--- src/rtl/fe_issue_queue.sv ---
// fe_issue_queue: in-order decoded-instruction buffer between the front end
// and dispatch. Generates the front-end stall (ready_o), drops all entries
// on a mispredict flush, and counts buffered speculative branches.
module fe_issue_queue #(
  parameter int ELS_P   = 4,
  parameter int WIDTH_P = 32  // set to the decoded-instruction width at instantiation
) (
  input  logic                         clk_i,
  input  logic                         reset_i,
  input  logic                         flush_i,
  input  logic                         valid_i,
  input  logic [WIDTH_P-1:0]           data_i,
  input  logic                         spec_i,
  output logic                         ready_o,
  output logic                         valid_o,
  output logic [WIDTH_P-1:0]           data_o,
  input  logic                         yumi_i,
  output logic [$clog2(ELS_P+1)-1:0]   count_o,
  output logic [$clog2(ELS_P+1)-1:0]   spec_count_o
);

  localparam int PW = $clog2(ELS_P);
  localparam int CW = $clog2(ELS_P+1);

  logic [WIDTH_P-1:0] mem_q [ELS_P];
  logic [ELS_P-1:0]   spec_mem_q;

  logic [PW-1:0] rptr_q, rptr_d, wptr_q, wptr_d;
  logic [CW-1:0] count_q, count_d, spec_count_q, spec_count_d;
  logic          enq, deq;

  // ready_o comes from registers only so the front-end stall has no loop
  // through valid_i/yumi_i; a same-cycle deq does not open a full queue.
  assign ready_o      = (count_q != CW'(ELS_P));
  assign valid_o      = (count_q != '0) & ~flush_i;
  assign data_o       = mem_q[rptr_q];
  assign count_o      = count_q;
  assign spec_count_o = spec_count_q;

  assign enq = valid_i & ready_o & ~flush_i;
  assign deq = yumi_i & valid_o;

  // Next-state for pointers and counters; flush wins over enq/deq.
  always_comb begin
    rptr_d       = rptr_q;
    wptr_d       = wptr_q;
    count_d      = count_q;
    spec_count_d = spec_count_q;
    if (flush_i) begin
      rptr_d       = '0;
      wptr_d       = '0;
      count_d      = '0;
      spec_count_d = '0;
    end else begin
      if (enq) wptr_d = wptr_q + PW'(1);
      if (deq) rptr_d = rptr_q + PW'(1);
      count_d      = count_q + CW'(enq) - CW'(deq);
      spec_count_d = spec_count_q + CW'(enq & spec_i)
                                  - CW'(deq & spec_mem_q[rptr_q]);
    end
  end

  // Control state; async reset discards every entry.
  always_ff @(posedge clk_i or posedge reset_i) begin
    if (reset_i) begin
      rptr_q       <= '0;
      wptr_q       <= '0;
      count_q      <= '0;
      spec_count_q <= '0;
    end else begin
      rptr_q       <= rptr_d;
      wptr_q       <= wptr_d;
      count_q      <= count_d;
      spec_count_q <= spec_count_d;
    end
  end

  // Storage writes; contents need no reset since count gates visibility.
  always_ff @(posedge clk_i) begin
    if (enq) begin
      mem_q[wptr_q]      <= data_i;
      spec_mem_q[wptr_q] <= spec_i;
    end
  end

  // Dispatch must not consume an empty head (flush cycles excepted).
  a_no_yumi_when_empty: assert property (@(posedge clk_i) disable iff (reset_i)
    !(yumi_i && !valid_o && !flush_i));

endmodule

--- config.mk ---
export PLATFORM = asap7
export DESIGN_NAME = fe_issue_queue
export DESIGN_NICKNAME = d
export VERILOG_FILES = /design/src/rtl/fe_issue_queue.sv
export SDC_FILE = /design/constraint.sdc
export NUM_CORES = 1
export LEC_CHECK = 0
export ABC_AREA = 1
export BUFFER_PORTS_ARGS = -buffer_cell BUFx2_ASAP7_75t_R
export CAP_MARGIN = 30
export CELL_PAD_IN_SITES_DETAIL_PLACEMENT = 0
export CELL_PAD_IN_SITES_GLOBAL_PLACEMENT = 1
export CORE_ASPECT_RATIO = 0.6
export CORE_MARGIN = 1.2
export CORE_UTILIZATION = 47
export CORNER = TC
export CTS_BUF_LIST = BUFx16f_ASAP7_75t_R
export DETAILED_ROUTE_END_ITERATION = 7
export GPL_TIMING_DRIVEN = 0
export PLACE_DENSITY = 0.81
export SYNTH_ARGS = -nofsm -noshare
export SYNTH_HDL_FRONTEND = slang
export SYNTH_SLANG_ARGS = --single-unit
export TNS_END_PERCENT = 50
--- constraint.sdc ---
# times in ps, capacitances in fF
create_clock -name clk_i -period 390 [get_ports clk_i]
set_input_delay 19.5 -clock clk_i [delete_from_list [all_inputs] [get_ports clk_i]]
set_output_delay 19.5 -clock clk_i [all_outputs]
set_load 2 [all_outputs]
==> results of run 1 <==
logic make-up (layout without fill, tap and decap cells):
logic type      Yosys count  in the layout  synth area share [%]
xor+xnor                  4              4                 0.698
fa+ha+maj                 2              2                 0.444
simple gates            193            193                  18.9
buf+inv                  65            214                  6.62
compound gates          276            276                  27.3
other cells               1             10                0.0476
flops                   142            142                  46.0
metal layers:
layer / up-vias / wire (um) / GRT usage [%]
M3: 429 / 871 / 16.5
M2: 3542 / 894 / 23.3
M5: 0 / 44 / 2.04
M7: - / 0 / 0
M6: 0 / 0 / 0
M1: 2549 / - / -
M4: 51 / 221 / 3.28
final timing paths:
path                           start              end  slack [ps]  cells past startpoint
max in group asynchronous    reset_i       count_o[2]         349                      4
setup reg to reg           rptr_q[0]  spec_count_o[2]          47                     11
hold reg to reg            wptr_q[0]        wptr_q[0]          68                      1
min in group asynchronous    reset_i  spec_count_o[2]          10                      4
hold / removal             data_i[8]      mem_q[1][8]           2                      3
setup / recovery           rptr_q[0]       data_o[16]          31                      7
area by class of cell:
type / count / area [sq um] / area share, %
buffer: 50 / 5.38 / 4.85
sequential: 142 / 42.3 / 38.1
clock inverter: 13 / 1.66 / 1.50
multi-input combinational: 475 / 43.5 / 39.2
tie: 10 / 0.437 / 0.395
inverter: 15 / 0.700 / 0.631
tap: 78 / 2.27 / 2.05
clock buffer: 19 / 6.09 / 5.50
timing repair buffer: 117 / 8.53 / 7.70
power by group:
group          internal, W  switching, W  leakage, nW
clock             0.000350      0.000218         11.2
sequential        0.000830      0.000156         31.5
combinational     0.000502      0.000394         55.4
cell usage in the layout, fill, tap and decap left out:
cell type,synthesis,final
CKINVDCx5p33_ASAP7_75t_R,0,1
INVx6_ASAP7_75t_R,0,3
INVx2_ASAP7_75t_R,1,3
INVx1_ASAP7_75t_R,13,13
BUFx16f_ASAP7_75t_R,0,19
NOR2x2_ASAP7_75t_R,5,5
BUFx3_ASAP7_75t_R,13,13
OR3x1_ASAP7_75t_R,1,1
AO21x2_ASAP7_75t_R,40,40
FAx1_ASAP7_75t_R,2,2
DFFASRHQNx1_ASAP7_75t_R,10,10
NOR2x1_ASAP7_75t_R,138,138
BUFx6f_ASAP7_75t_R,9,9
CKINVDCx6p67_ASAP7_75t_R,0,1
DFFHQNx1_ASAP7_75t_R,132,132
OR3x2_ASAP7_75t_R,1,1
OAI21x1_ASAP7_75t_R,5,5
BUFx2_ASAP7_75t_R,21,138
NAND2x1_ASAP7_75t_R,39,39
XNOR2x2_ASAP7_75t_R,1,1
INVx3_ASAP7_75t_R,1,4
INVx5_ASAP7_75t_R,0,3
BUFx4f_ASAP7_75t_R,3,3
NOR3x1_ASAP7_75t_R,1,1
XOR2x2_ASAP7_75t_R,3,3
AO21x1_ASAP7_75t_R,223,223
AOI21x1_ASAP7_75t_R,4,4
OA21x2_ASAP7_75t_R,4,4
AND2x2_ASAP7_75t_R,6,6
TIEHIx1_ASAP7_75t_R,1,10
NAND2x2_ASAP7_75t_R,2,2
BUFx12f_ASAP7_75t_R,4,4
timing repair:
action                                 in CTS  in global routing
endpoints found under the hold margin     146                  9
hold buffers                               37                  4
setup endpoints to repair                   0                  0
worst max-delay path: cells and delay by family (launching register included):
kind | cells | cell delay, ps
AOI/OAI and AO/OA | 2 | 52
buffers and inverters | 4 | 136
DFF | 1 | 74
and+or+nand+nor | 1 | 11
sequential cells by signal, summed over array words and instances (netlist names):
signal        flops
mem_q           128
spec_mem_q        4
rptr_q            2
wptr_q            2
spec_count_o      3
count_o           3
metrics by stage:
stage | power (W) | setup WS [ps]
finish | 0.00245 | 30.6
global route | 0.00253 | 14.8
CTS | 0.00246 | 30.0
detailed placement | 0.00189 | 54.5
global placement | 0.00187 | 59.7
floorplan | 0.00170 | 69.7
==> results.txt, run 1 <==
----------------------------------------------------
[Run status]
  Outcome ... finished, final reports clean

[Power and ir drop]
  Leakage power of the design ... 98.1 nW
  Pwr dens ... 22100 mW/mm^2
  Worst supply voltage drop on vdd ... 5930 uV

[Timing]
  Hold violation total from the final report ... 0
  Hold_ws ... 2.33 ps
  RSZ-0062 raised after global routing ... false
  Tightest slew margin relative to the limit ... 70.3%
  Slew @ Worst Pin ... 95.0 ps
  Final setup violation count ... 0
  Period utilization ... 92.1%
  Maximum operating frequency ... 2.78 GHz
  Number of pins exceeding their max-slew limit in the final report ... 0
  Worst-case clock skew ... 7.95 ps
  Final total negative setup slack ... 0 ps
  Clock period minus final worst setup slack ... 359 ps

[Cells and area]
  Number of non-filler instances in the completed layout ... 919
  # fillers ... 970
  Count of antenna diodes in the layout ... 0
  Layout-stage area growth over the synthesis result ... 20.6%
  Number of nets in the layout ... 868
  Share of the core filled with cells ... 58.5%
  Share of post-route cells with drive strength above 1 ... 31.3%
  Post-route design area ... 111 sq um

[Global route]
  Number of global-route vias before repair ... 6073
  Global route total overflow ... 0
  Global-route total usage across every layer ... 9.18%
  Pin count of the biggest net entering global routing ... 17
  Global-route wire length before repair ... 3130 um

[Clock tree]
  CTS clk-pin slew, worst paths ... 12 ps
  Clock tree from TritonCTS ... done
  Count of cells resized by post-cts repair ... 0
  Post-CTS Setup Bufs ... 0
  Number of H-tree levels ... 4
  Skew-Pair Late Insertion Delay ... 62 ps
  Clock sinks ... 142
  Max Root-Sink Buffers ... 2
  CTS buffer count ... 17
  CTS Root Buffer Type ... BUFx16f_ASAP7_75t_R

[Detailed routing]
  Routed length per placed instance ... 2.21 um
  Initial DRC Count ... 72
  DRC violation count after routing ... 0
  Via count ... 6571
  ANT nets after route ... 0
  Final routed wirelength across all metal layers ... 2030 um
  Via-per-instance ratio ... 7.15
  Number of search-and-repair iterations in the first detailed-routing pass ... 3

[Critical path]
  CP most frequent cell ... BUFx2_ASAP7_75t_R
  Peak fanout along the critical path ... 10
  Cell with the biggest individual delay on the critical path ... DFFASRHQNx1_ASAP7_75t_R
  Required time at the worst-slack endpoint ... 371 ps
  Worst Path Class, Setup ... register to output port
  Type of element capturing the critical path ... output port
  Data arrival time of the worst path ... 340 ps
  Largest stage delay on the critical path ... 74 ps
  Worst Setup Start Kind ... register
  Cell-by-cell listing of the critical path ... INVx1, BUFx2, BUFx2, AO21x1, AO21x1, NAND2x1, BUFx2

[Synthesis]
  Most common library cells after synthesis ... 223 x AO21x1_ASAP7_75t_R, 138 x NOR2x1_ASAP7_75t_R, 132 x DFFHQNx1_ASAP7_75t_R
  Area share of the leading cell type in the synthesized netlist ... 41.9%
  Proportion of synthesized chip area in sequential cells ... 46.0%
  Post-synthesis register bit count ... 142
  Fraction of synthesis flops using an asynchronous set or reset pin ... 7.04%
  Mean post-synth cell area ... 0.135 sq um
  Count of distinct cell types in the synthesized netlist ... 27
  Commonest register cell after synthesis ... DFFHQNx1_ASAP7_75t_R
  Synth warn ... 1
  Top cells by area, synth ... DFFHQNx1_ASAP7_75t_R 42%, AO21x1_ASAP7_75t_R 21%, NOR2x1_ASAP7_75t_R 13%, AO21x2_ASAP7_75t_R 4.4%, DFFASRHQNx1_ASAP7_75t_R 4.1%
  Gate count of the mapped netlist ... 683
  Leading cell type by number of instances after synthesis ... AO21x1_ASAP7_75t_R
  Synth Cell Area ... 91.9 sq um
  Cell accounting for the most synthesized area ... DFFHQNx1_ASAP7_75t_R

[Floorplanning]
  Initial core utilization ... 48.5%
  DIE WIDTH ... 20.5 um
  Core area ... 189 sq um
  Die area ... 271 sq um
  Vertical die dimension ... 13.2 um
  Std cell rows ... 39
  Total I/O pin count ... 78

[Place]
  Number of buffers added on ports ... 76
  Cell count after placement ... 846
  Placed Area ... 100 sq um
  Dpl hpwl ... 1420 um
  RD Place Congestion ... 0.556

[Hold path]
  Path category of the worst min-delay check ... input port to register

[Run]
  Number of max-cap violations ... 0

----------------------------------------------------
Note: power is estimated with default switching activity, not from simulation.
==> inputs of run 2 (changes only) <==
--- a/config.mk
+++ b/config.mk
@@ -5,7 +5,6 @@
 export SDC_FILE = /design/constraint.sdc
 export NUM_CORES = 1
 export LEC_CHECK = 0
-export ABC_AREA = 1
 export BUFFER_PORTS_ARGS = -buffer_cell BUFx2_ASAP7_75t_R
 export CAP_MARGIN = 30
 export CELL_PAD_IN_SITES_DETAIL_PLACEMENT = 0
==> run 2 against run 1 <==
  * Clock skew down 2.0 ps
  * Worst hold slack about the same
  * Utilization down 0.58 points
  * Critical path depth down 1
  * Critical path type unchanged
  * Power down 2.3%
  * Cell area up 3.1%
  * Maximum frequency down 4.3%
  * Combinational power down 6.5%
  * Register-to-register slack worse by 30 ps
  * Global-route usage up 0.098 points
  * Sequential power down 2.9%
  * Highest routed layer unchanged
  * Count of clock-buffer cells in the layout up 3
==> results.txt, run 2 <==
----------------------------------------------------
[Run status]
  Outcome ... finished, final reports clean

[Timing]
  RSZ-0062 raised after global routing ... false
  Worst-case clock skew ... 5.92 ps (-2.03 ps)
  Period utilization ... 96.3% (+4.2 points)
  Final setup violation count ... 0 (unchanged)
  Maximum operating frequency ... 2.66 GHz (-4.3%)
  Hold violation total from the final report ... 0 (unchanged)
  Final total negative setup slack ... 0 ps (unchanged)
  Clock period minus final worst setup slack ... 376 ps (+16.3 ps)
  Tightest slew margin relative to the limit ... 71.1% (+0.79 points)
  Number of pins exceeding their max-slew limit in the final report ... 0 (unchanged)
  Hold_ws ... 2.29 ps (-0.0390 ps)
  Slew @ Worst Pin ... 92.5 ps (-2.53 ps)

[Hold path]
  Hold worst-path end ... mem_q[0][28]
  Depth of the worst hold-timing path ... 3 (unchanged)
  Worst hold start ... data_i[28]
  Path category of the worst min-delay check ... input port to register

[Critical path]
  Type of element capturing the critical path ... output port
  Peak fanout along the critical path ... 10 (unchanged)
  Worst Setup Start Kind ... register
  Data arrival time of the worst path ... 356 ps (+16 ps)
  Reg2reg path depth ... 10 (-1)
  Worst Path Class, Setup ... register to output port
  Required time at the worst-slack endpoint ... 371 ps (about the same)
  Startpoint of the lowest-slack register-to-register path ... count_o[0]
  Worst r2r dst ... spec_count_o[2]
  R2r setup slk ... 16 ps (-30 ps)

[Detailed routing]
  DR WL M4 ... 205 um (-7.2%)
  Via count ... 6758 (+2.8%)
  WL M3 ... 909 um (+4.4%)
  DRC violation count after routing ... 0 (unchanged)
  Via-per-instance ratio ... 7.04 (-1.5%)
  Routed length per placed instance ... 2.16 um (-2.3%)
  ANT nets after route ... 0 (unchanged)
  Number of search-and-repair iterations in the first detailed-routing pass ... 4 (+1)
  Routed M2 length ... 897 um (+0.34%)
  Initial DRC Count ... 167 (+130%)
  Final routed wirelength across all metal layers ... 2070 um (+2.0%)

[Place]
  Dpl hpwl ... 1460 um (+2.8%)
  Number of buffers added on ports ... 76 (unchanged)
  RD Place Congestion ... 0.536 (-3.7%)

[Cells and area]
  Largest register FFs ... 128 (unchanged)
  # fillers ... 979 (+0.93%)
  Share of post-route cells with drive strength above 1 ... 39.8% (+8.5 points)
  Most common library cell in the layout ignoring fill and taps ... BUFx2_ASAP7_75t_R
  Leading registers by flop count ... mem_q: 128 flops, spec_mem_q: 4 flops
  Commonest cells after routing, fill and taps aside ... 149 x BUFx2_ASAP7_75t_R, 132 x DFFHQNx1_ASAP7_75t_R, 114 x AO21x1_ASAP7_75t_R, 103 x NOR2x1_ASAP7_75t_R, 69 x NAND2x1_ASAP7_75t_R
  Count of antenna diodes in the layout ... 0 (unchanged)
  Reg with most FFs ... mem_q
  Layout-stage area growth over the synthesis result ... 20.5%
  Multi-input gate area in the final layout ... 45.4 sq um (+4.4%)
  Number of nets in the layout ... 907 (+4.5%)
  Area of all sequential standard cells ... 42.3 sq um (unchanged)

[Global route]
  Global-route wire length before repair ... 3260 um (+4.1%)
  Global-route total usage across every layer ... 9.28% (+0.098 points)
  Global route total overflow ... 0 (unchanged)
  Pin count of the biggest net entering global routing ... 17 (unchanged)
  Number of global-route vias before repair ... 6396 (+5.3%)

[Floorplanning]
  Std cell rows ... 40 (+2.6%)
  Vertical die dimension ... 13.4 um (+1.3%)
  DIE WIDTH ... 20.7 um (+1.4%)
  Total I/O pin count ... 78 (unchanged)
  Die area ... 278 sq um (+2.7%)
  Initial core utilization ... 48.1% (-0.43 points)
  Core area ... 197 sq um (+4.1%)

[Run]
  Number of max-cap violations ... 0 (unchanged)

[Clock tree]
  CTS Root Buffer Type ... BUFx16f_ASAP7_75t_R
  Number of H-tree levels ... 4 (unchanged)
  Max Root-Sink Buffers ... 2 (unchanged)
  CTS clk-pin slew, worst paths ... 13 ps (about the same)
  Clock tree from TritonCTS ... done
  Skew-Pair Late Insertion Delay ... 60 ps (-2 ps)
  CTS buffer count ... 17 (unchanged)
  Clock sinks ... 142 (unchanged)
  Count of cells resized by post-cts repair ... 0 (unchanged)

[Synthesis]
  Adder-cell share of the synthesized area ... 0.431% (-0.014 points)
  Synth Cell Area ... 94.8 sq um (+3.2%)
  Post-synthesis register bit count ... 142 (unchanged)
  Dominant combinational cell family by area after synthesis ... compound AO/OA/AOI/OAI gates
  Count of distinct cell types in the synthesized netlist ... 29 (+7.4%)
  Synth warn ... 1 (unchanged)
  Top cells by area, synth ... DFFHQNx1_ASAP7_75t_R 41%, AO21x1_ASAP7_75t_R 11%, NOR2x1_ASAP7_75t_R 9.5%, NAND2x1_ASAP7_75t_R 6.4%, OA211x2_ASAP7_75t_R 4.4%
  Gate count of the mapped netlist ... 717 (+5.0%)
  Area share of the leading cell type in the synthesized netlist ... 40.6% (-1.3 points)
  Complex-gate fraction of the synthesized area ... 25.3% (-2.0 points)
  Fraction of synthesis flops using an asynchronous set or reset pin ... 7.04% (unchanged)
  Commonest register cell after synthesis ... DFFHQNx1_ASAP7_75t_R
  Post-synthesis share of cell area spent on xor and xnor gates ... 1.52% (+0.82 points)
  Cell accounting for the most synthesized area ... DFFHQNx1_ASAP7_75t_R
  Mean post-synth cell area ... 0.132 sq um (-1.7%)
  Most common library cells after synthesis ... 132 x DFFHQNx1_ASAP7_75t_R, 114 x AO21x1_ASAP7_75t_R, 103 x NOR2x1_ASAP7_75t_R
  Fraction of the mapped netlist area in simple logic gates ... 20.6% (+1.7 points)
  Leading cell type by number of instances after synthesis ... DFFHQNx1_ASAP7_75t_R
  Proportion of synthesized chip area in sequential cells ... 44.6% (-1.4 points)

[Power and ir drop]
  Pwr dens ... 20900 mW/mm^2 (-5.2%)
  Worst supply voltage drop on vdd ... 6960 uV (+17%)
  Leakage power of the design ... 106 nW (+7.6%)

----------------------------------------------------
[run 2: through the flow]
| stage | total power [W] | cell area, sq um | worst slack [ps] | utilization, % | cells |
|---|---|---|---|---|---|
| global route | 0.00247 | 114 | 4.89 | 58.0 | 960 |
| CTS | 0.00240 | 114 | 15.6 | 58.0 | 960 |
| detailed placement | 0.00179 | 103 | 21.7 | 52.3 | 882 |
| finish | 0.00239 | 114 | 14.4 | 58.0 | 960 |
| global placement | 0.00178 | 103 | 21.8 | 52.3 | 882 |
| floorplan | 0.00162 | 95.2 | 37.6 | - | 726 |
[run 2: how the worst max path moves through the flow]
stage                           from         endpoint  slack [ps]
after global routing      count_o[0]  spec_count_o[2]           5
after global placement     rptr_q[1]  spec_count_o[2]          22
after detailed placement   rptr_q[1]  spec_count_o[2]          22
final                      rptr_q[0]        data_o[4]          14
after CTS                 count_o[0]  spec_count_o[2]          16
after floorplan           count_o[0]  spec_count_o[2]          38
[run 2: cell type report]
| cell class | count | share of cell area, % |
|---|---|---|
| Timing Repair Buffer | 122 | 7.78 |
| Sequential cell | 142 | 37.0 |
| Clock buffer | 22 | 6.18 |
| Tie cell | 10 | 0.383 |
| Tap cell | 80 | 2.04 |
| Inverter | 48 | 1.85 |
| Multi-Input combinational cell | 474 | 39.7 |
| Buffer | 52 | 4.38 |
| Clock inverter | 10 | 0.664 |
[run 2: routing by layer]
metal,track usage [%],vias to the layer above,part of all wire [%]
M7,0,-,0
M6,0,0,0
M5,2.35,0,2.9
M4,3.48,60,9.9
M3,17.0,414,44
M2,22.7,3647,43
M1,-,2637,-
[run 2: kinds of logic after synthesis]
kind of cell | Yosys count
flip-flops | 142
adder cells (fa/ha/maj) | 2
AND/OR/NAND/NOR | 222
buffers and inverters | 100
XOR/XNOR | 9
AO/OA/AOI/OAI | 241
other | 1
[run 2: where the power goes]
group          total, W  switching [W]  internal [W]
logic          0.000838       0.000373      0.000465
clock network  0.000599       0.000206      0.000394
registers      0.000956       0.000162      0.000794
[run 2: critical path: stages, from the launching register on]
cell	delay [ps]
DFFASRHQNx1_ASAP7_75t_R	74
BUFx2_ASAP7_75t_R	42
BUFx2_ASAP7_75t_R	45
BUFx2_ASAP7_75t_R	43
OA211x2_ASAP7_75t_R	36
AO21x1_ASAP7_75t_R	26
BUFx2_ASAP7_75t_R	24
[run 2: timing repair]
action | CTS | global route
setup buffers | 0 | 0
hold buffers | 46 | 0
hold endpoints to repair | 144 | 0
==> inputs of run 3 (changes only) <==
==> constraint.sdc (replaced) <==
# times in ps, capacitances in fF
create_clock -name clk_i -period 410 [get_ports clk_i]
set_input_delay 20.5 -clock clk_i [delete_from_list [all_inputs] [get_ports clk_i]]
set_output_delay 20.5 -clock clk_i [all_outputs]
set_load 2 [all_outputs]
==> run 3 against run 2 <==
  * Routed wire length is 0.14% lower
  * Count of clock-buffer cells in the layout stayed put
  * Register-to-register slack better by 20 ps
  * Cell area is 0.57% lower
  * Critical path type unchanged
==> results.txt, run 3 (same netlist as run 2, synthesis figures left out) <==
----------------------------------------------------
[Run status]
  Outcome ... finished, final reports clean

[Timing]
  Period utilization ... 91.7%
  Final total negative setup slack ... 0 ps (unchanged)
  Final setup violation count ... 0 (unchanged)
  Maximum operating frequency ... 2.66 GHz
  Tightest slew margin relative to the limit ... 71.1% (about the same)
  Hold_ws ... 3.03 ps (+0.734 ps)
  Hold violation total from the final report ... 0 (unchanged)
  Number of pins exceeding their max-slew limit in the final report ... 0 (unchanged)
  Clock period minus final worst setup slack ... 376 ps
  Worst-case clock skew ... 5.30 ps (-0.616 ps)
  RSZ-0062 raised after global routing ... false
  Slew @ Worst Pin ... 92.6 ps (+0.0642 ps)

[Critical path]
  Cell-by-cell listing of the critical path ... BUFx2, BUFx2, BUFx2, OA211x2, AO21x1, BUFx2
  Largest stage delay on the critical path ... 74 ps (about the same)
  Worst Setup Start Kind ... register
  Buffering stage count on the worst path with inverters included ... 4 (unchanged)
  Largest delay contributor family on the critical path ... buffers and inverters
  Type of element capturing the critical path ... output port
  R2r setup slk ... 37 ps (+20 ps)
  Startpoint of the lowest-slack register-to-register path ... count_o[0]
  Peak fanout along the critical path ... 10 (unchanged)
  Cell with the biggest individual delay on the critical path ... DFFASRHQNx1_ASAP7_75t_R
  Data arrival time of the worst path ... 355 ps (about the same)
  Worst r2r dst ... spec_count_o[2]
  Reg2reg path depth ... 10 (unchanged)
  CP most frequent cell ... BUFx2_ASAP7_75t_R
  Levels on crit path ... 6 (unchanged)
  Worst Path Class, Setup ... register to output port
  Required time at the worst-slack endpoint ... 390 ps (+19 ps)

[Global route]
  Global-route wire length before repair ... 3250 um (-0.25%)
  Global-route total usage across every layer ... 9.26% (-0.015 points)
  Number of global-route vias before repair ... 6373 (-0.36%)
  Pin count of the biggest net entering global routing ... 17 (unchanged)
  Global route total overflow ... 0 (unchanged)

[Power and ir drop]
  Proportion of power drawn by combinational gates ... 35.0% (about the same)
  Clock power frac ... 25.1% (about the same)
  Pwr dens ... 20000 mW/mm^2 (-4.4%)
  Leakage power of the design ... 105 nW (-0.58%)
  Switching Share ... 31.0% (about the same)
  Cell-internal power ... 0.00157 W (-4.9%)
  Switching power total ... 0.000704 W (-4.9%)
  PnR Total Power ... 0.00228 W (-4.9%)
  Worst supply voltage drop on vdd ... 6630 uV (-4.7%)
  Part of the power in registers ... 40.0% (about the same)

[Place]
  Number of buffers added on ports ... 76 (unchanged)
  RD Place Congestion ... 0.536 (unchanged)
  Dpl hpwl ... 1460 um (unchanged)

[Cells and area]
  Leading registers by flop count ... mem_q: 128 flops, spec_mem_q: 4 flops
  # fillers ... 977 (-0.20%)
  Layout-stage area growth over the synthesis result ... 19.8%
  Share of post-route cells with drive strength above 1 ... 39.2% (-0.62 points)
  Commonest cells after routing, fill and taps aside ... 140 x BUFx2_ASAP7_75t_R, 132 x DFFHQNx1_ASAP7_75t_R, 114 x AO21x1_ASAP7_75t_R, 103 x NOR2x1_ASAP7_75t_R, 69 x NAND2x1_ASAP7_75t_R
  Area of all sequential standard cells ... 42.3 sq um (unchanged)
  Largest register FFs ... 128 (unchanged)
  Number of nets in the layout ... 898 (-0.99%)
  Multi-input gate area in the final layout ... 45.4 sq um (unchanged)
  Most common library cell in the layout ignoring fill and taps ... BUFx2_ASAP7_75t_R
  Count of antenna diodes in the layout ... 0 (unchanged)
  Reg with most FFs ... mem_q

[Floorplanning]
  Initial core utilization ... 48.1% (unchanged)
  DIE WIDTH ... 20.7 um (unchanged)
  Total I/O pin count ... 78 (unchanged)
  Std cell rows ... 40 (unchanged)
  Die area ... 278 sq um (unchanged)
  Core area ... 197 sq um (unchanged)
  Vertical die dimension ... 13.4 um (unchanged)

[Clock tree]
  Number of H-tree levels ... 4 (unchanged)
  Clock tree from TritonCTS ... done
  CTS clk-pin slew, worst paths ... 13 ps (about the same)
  CTS buffer count ... 17 (unchanged)
  Count of cells resized by post-cts repair ... 0 (unchanged)
  Post-CTS Setup Bufs ... 0 (unchanged)
  Clock sinks ... 142 (unchanged)
  Skew-Pair Late Insertion Delay ... 60 ps (about the same)
  CTS Root Buffer Type ... BUFx16f_ASAP7_75t_R
  Max Root-Sink Buffers ... 2 (unchanged)

[Detailed routing]
  WL M3 ... 911 um (+0.22%)
  DRC violation count after routing ... 0 (unchanged)
  Final routed wirelength across all metal layers ... 2070 um (-0.14%)
  ANT nets after route ... 0 (unchanged)
  Number of search-and-repair iterations in the first detailed-routing pass ... 3 (-1)
  Via-per-instance ratio ... 7.09 (+0.78%)
  Routed M2 length ... 891 um (-0.67%)
  DR WL M4 ... 205 um (unchanged)
  Via count ... 6747 (-0.16%)
  Initial DRC Count ... 131 (-22%)
  Routed length per placed instance ... 2.18 um (+0.80%)
  Highest metal layer used by the detailed router ... M5

[Hold path]
  Path category of the worst min-delay check ... input port to register
  Worst hold start ... data_i[28]
  Depth of the worst hold-timing path ... 3 (unchanged)
  Hold worst-path end ... mem_q[0][28]

[Run]
  Number of max-cap violations ... 0 (unchanged)

----------------------------------------------------
==> run 3: cell count changes in the layout (fill, tap and decap cells not counted) <==
cell / before / now
BUFx2_ASAP7_75t_R: 149 / 140
==> run 3: final cells by class <==
type	count	area share (%)
Clock inverter	10	0.667
Sequential cell	142	37.2
Tie cell	10	0.385
Clock buffer	22	6.21
Inverter	48	1.86
Tap cell	80	2.05
Timing Repair Buffer	113	7.25
Buffer	52	4.40
Multi-Input combinational cell	474	39.9
==> run 3: repair_timing <==
| item | in CTS | in global routing |
|---|---|---|
| endpoints found under the hold margin | 144 | 0 |
| endpoints found under the setup margin | 0 | 0 |
| hold buffers | 37 | 0 |
==> run 3: how the worst max path moves through the flow <==
| stage | from | end | slack, ps |
|---|---|---|---|
| 4_1_cts | count_o[0] | spec_count_o[2] | 36 |
| 3_3_place_gp | rptr_q[1] | spec_count_o[2] | 42 |
| 6_report | rptr_q[0] | data_o[4] | 34 |
| 5_1_grt | rptr_q[0] | data_o[4] | 25 |
| 3_5_place_dp | rptr_q[1] | spec_count_o[2] | 42 |
| 2_1_floorplan | count_o[0] | spec_count_o[2] | 58 |
==> run 3: worst reg2reg max path, stage delays in order (launching register included) <==
cell and delay, ps:
DFFASRHQNx1_ASAP7_75t_R 78, NAND2x2_ASAP7_75t_R 24, OA211x2_ASAP7_75t_R 37, BUFx2_ASAP7_75t_R 29, OA21x2_ASAP7_75t_R 27, NAND2x1_ASAP7_75t_R 25, AOI21x1_ASAP7_75t_R 19, FAx1_ASAP7_75t_R 26
XNOR2x2_ASAP7_75t_R 41, XNOR2x2_ASAP7_75t_R 28, AND2x2_ASAP7_75t_R 19
==> run 3: per-layer routing <==
metal / GRT usage, % / vias to the layer above
M6: 0 / 0
M7: 0 / -
M2: 22.7 / 3670
M5: 2.38 / 0
M4: 3.47 / 63
M3: 16.9 / 395
M1: - / 2619
==> run 3: power by group through the flow <==
| stage | clock, W | sequential [W] | combinational (W) |
|---|---|---|---|
| 2_1_floorplan | 0 | 0.000905 | 0.000636 |
| 3_3_place_gp | 0 | 0.000915 | 0.000779 |
| 3_5_place_dp | 0 | 0.000919 | 0.000788 |
| 4_1_cts | 0.000573 | 0.000910 | 0.000798 |
| 5_1_grt | 0.000587 | 0.000920 | 0.000839 |
| 6_report | 0.000570 | 0.000910 | 0.000795 |
==> run 3: through the flow <==
stage	utilization, %	cell area [sq um]	worst slack (ps)	instances
2_1_floorplan	-	95.2	57.6	726
3_3_place_gp	52.3	103	41.8	882
3_5_place_dp	52.3	103	41.7	882
4_1_cts	57.6	114	35.6	951
5_1_grt	57.6	114	24.6	951
6_report	57.6	114	34.2	951
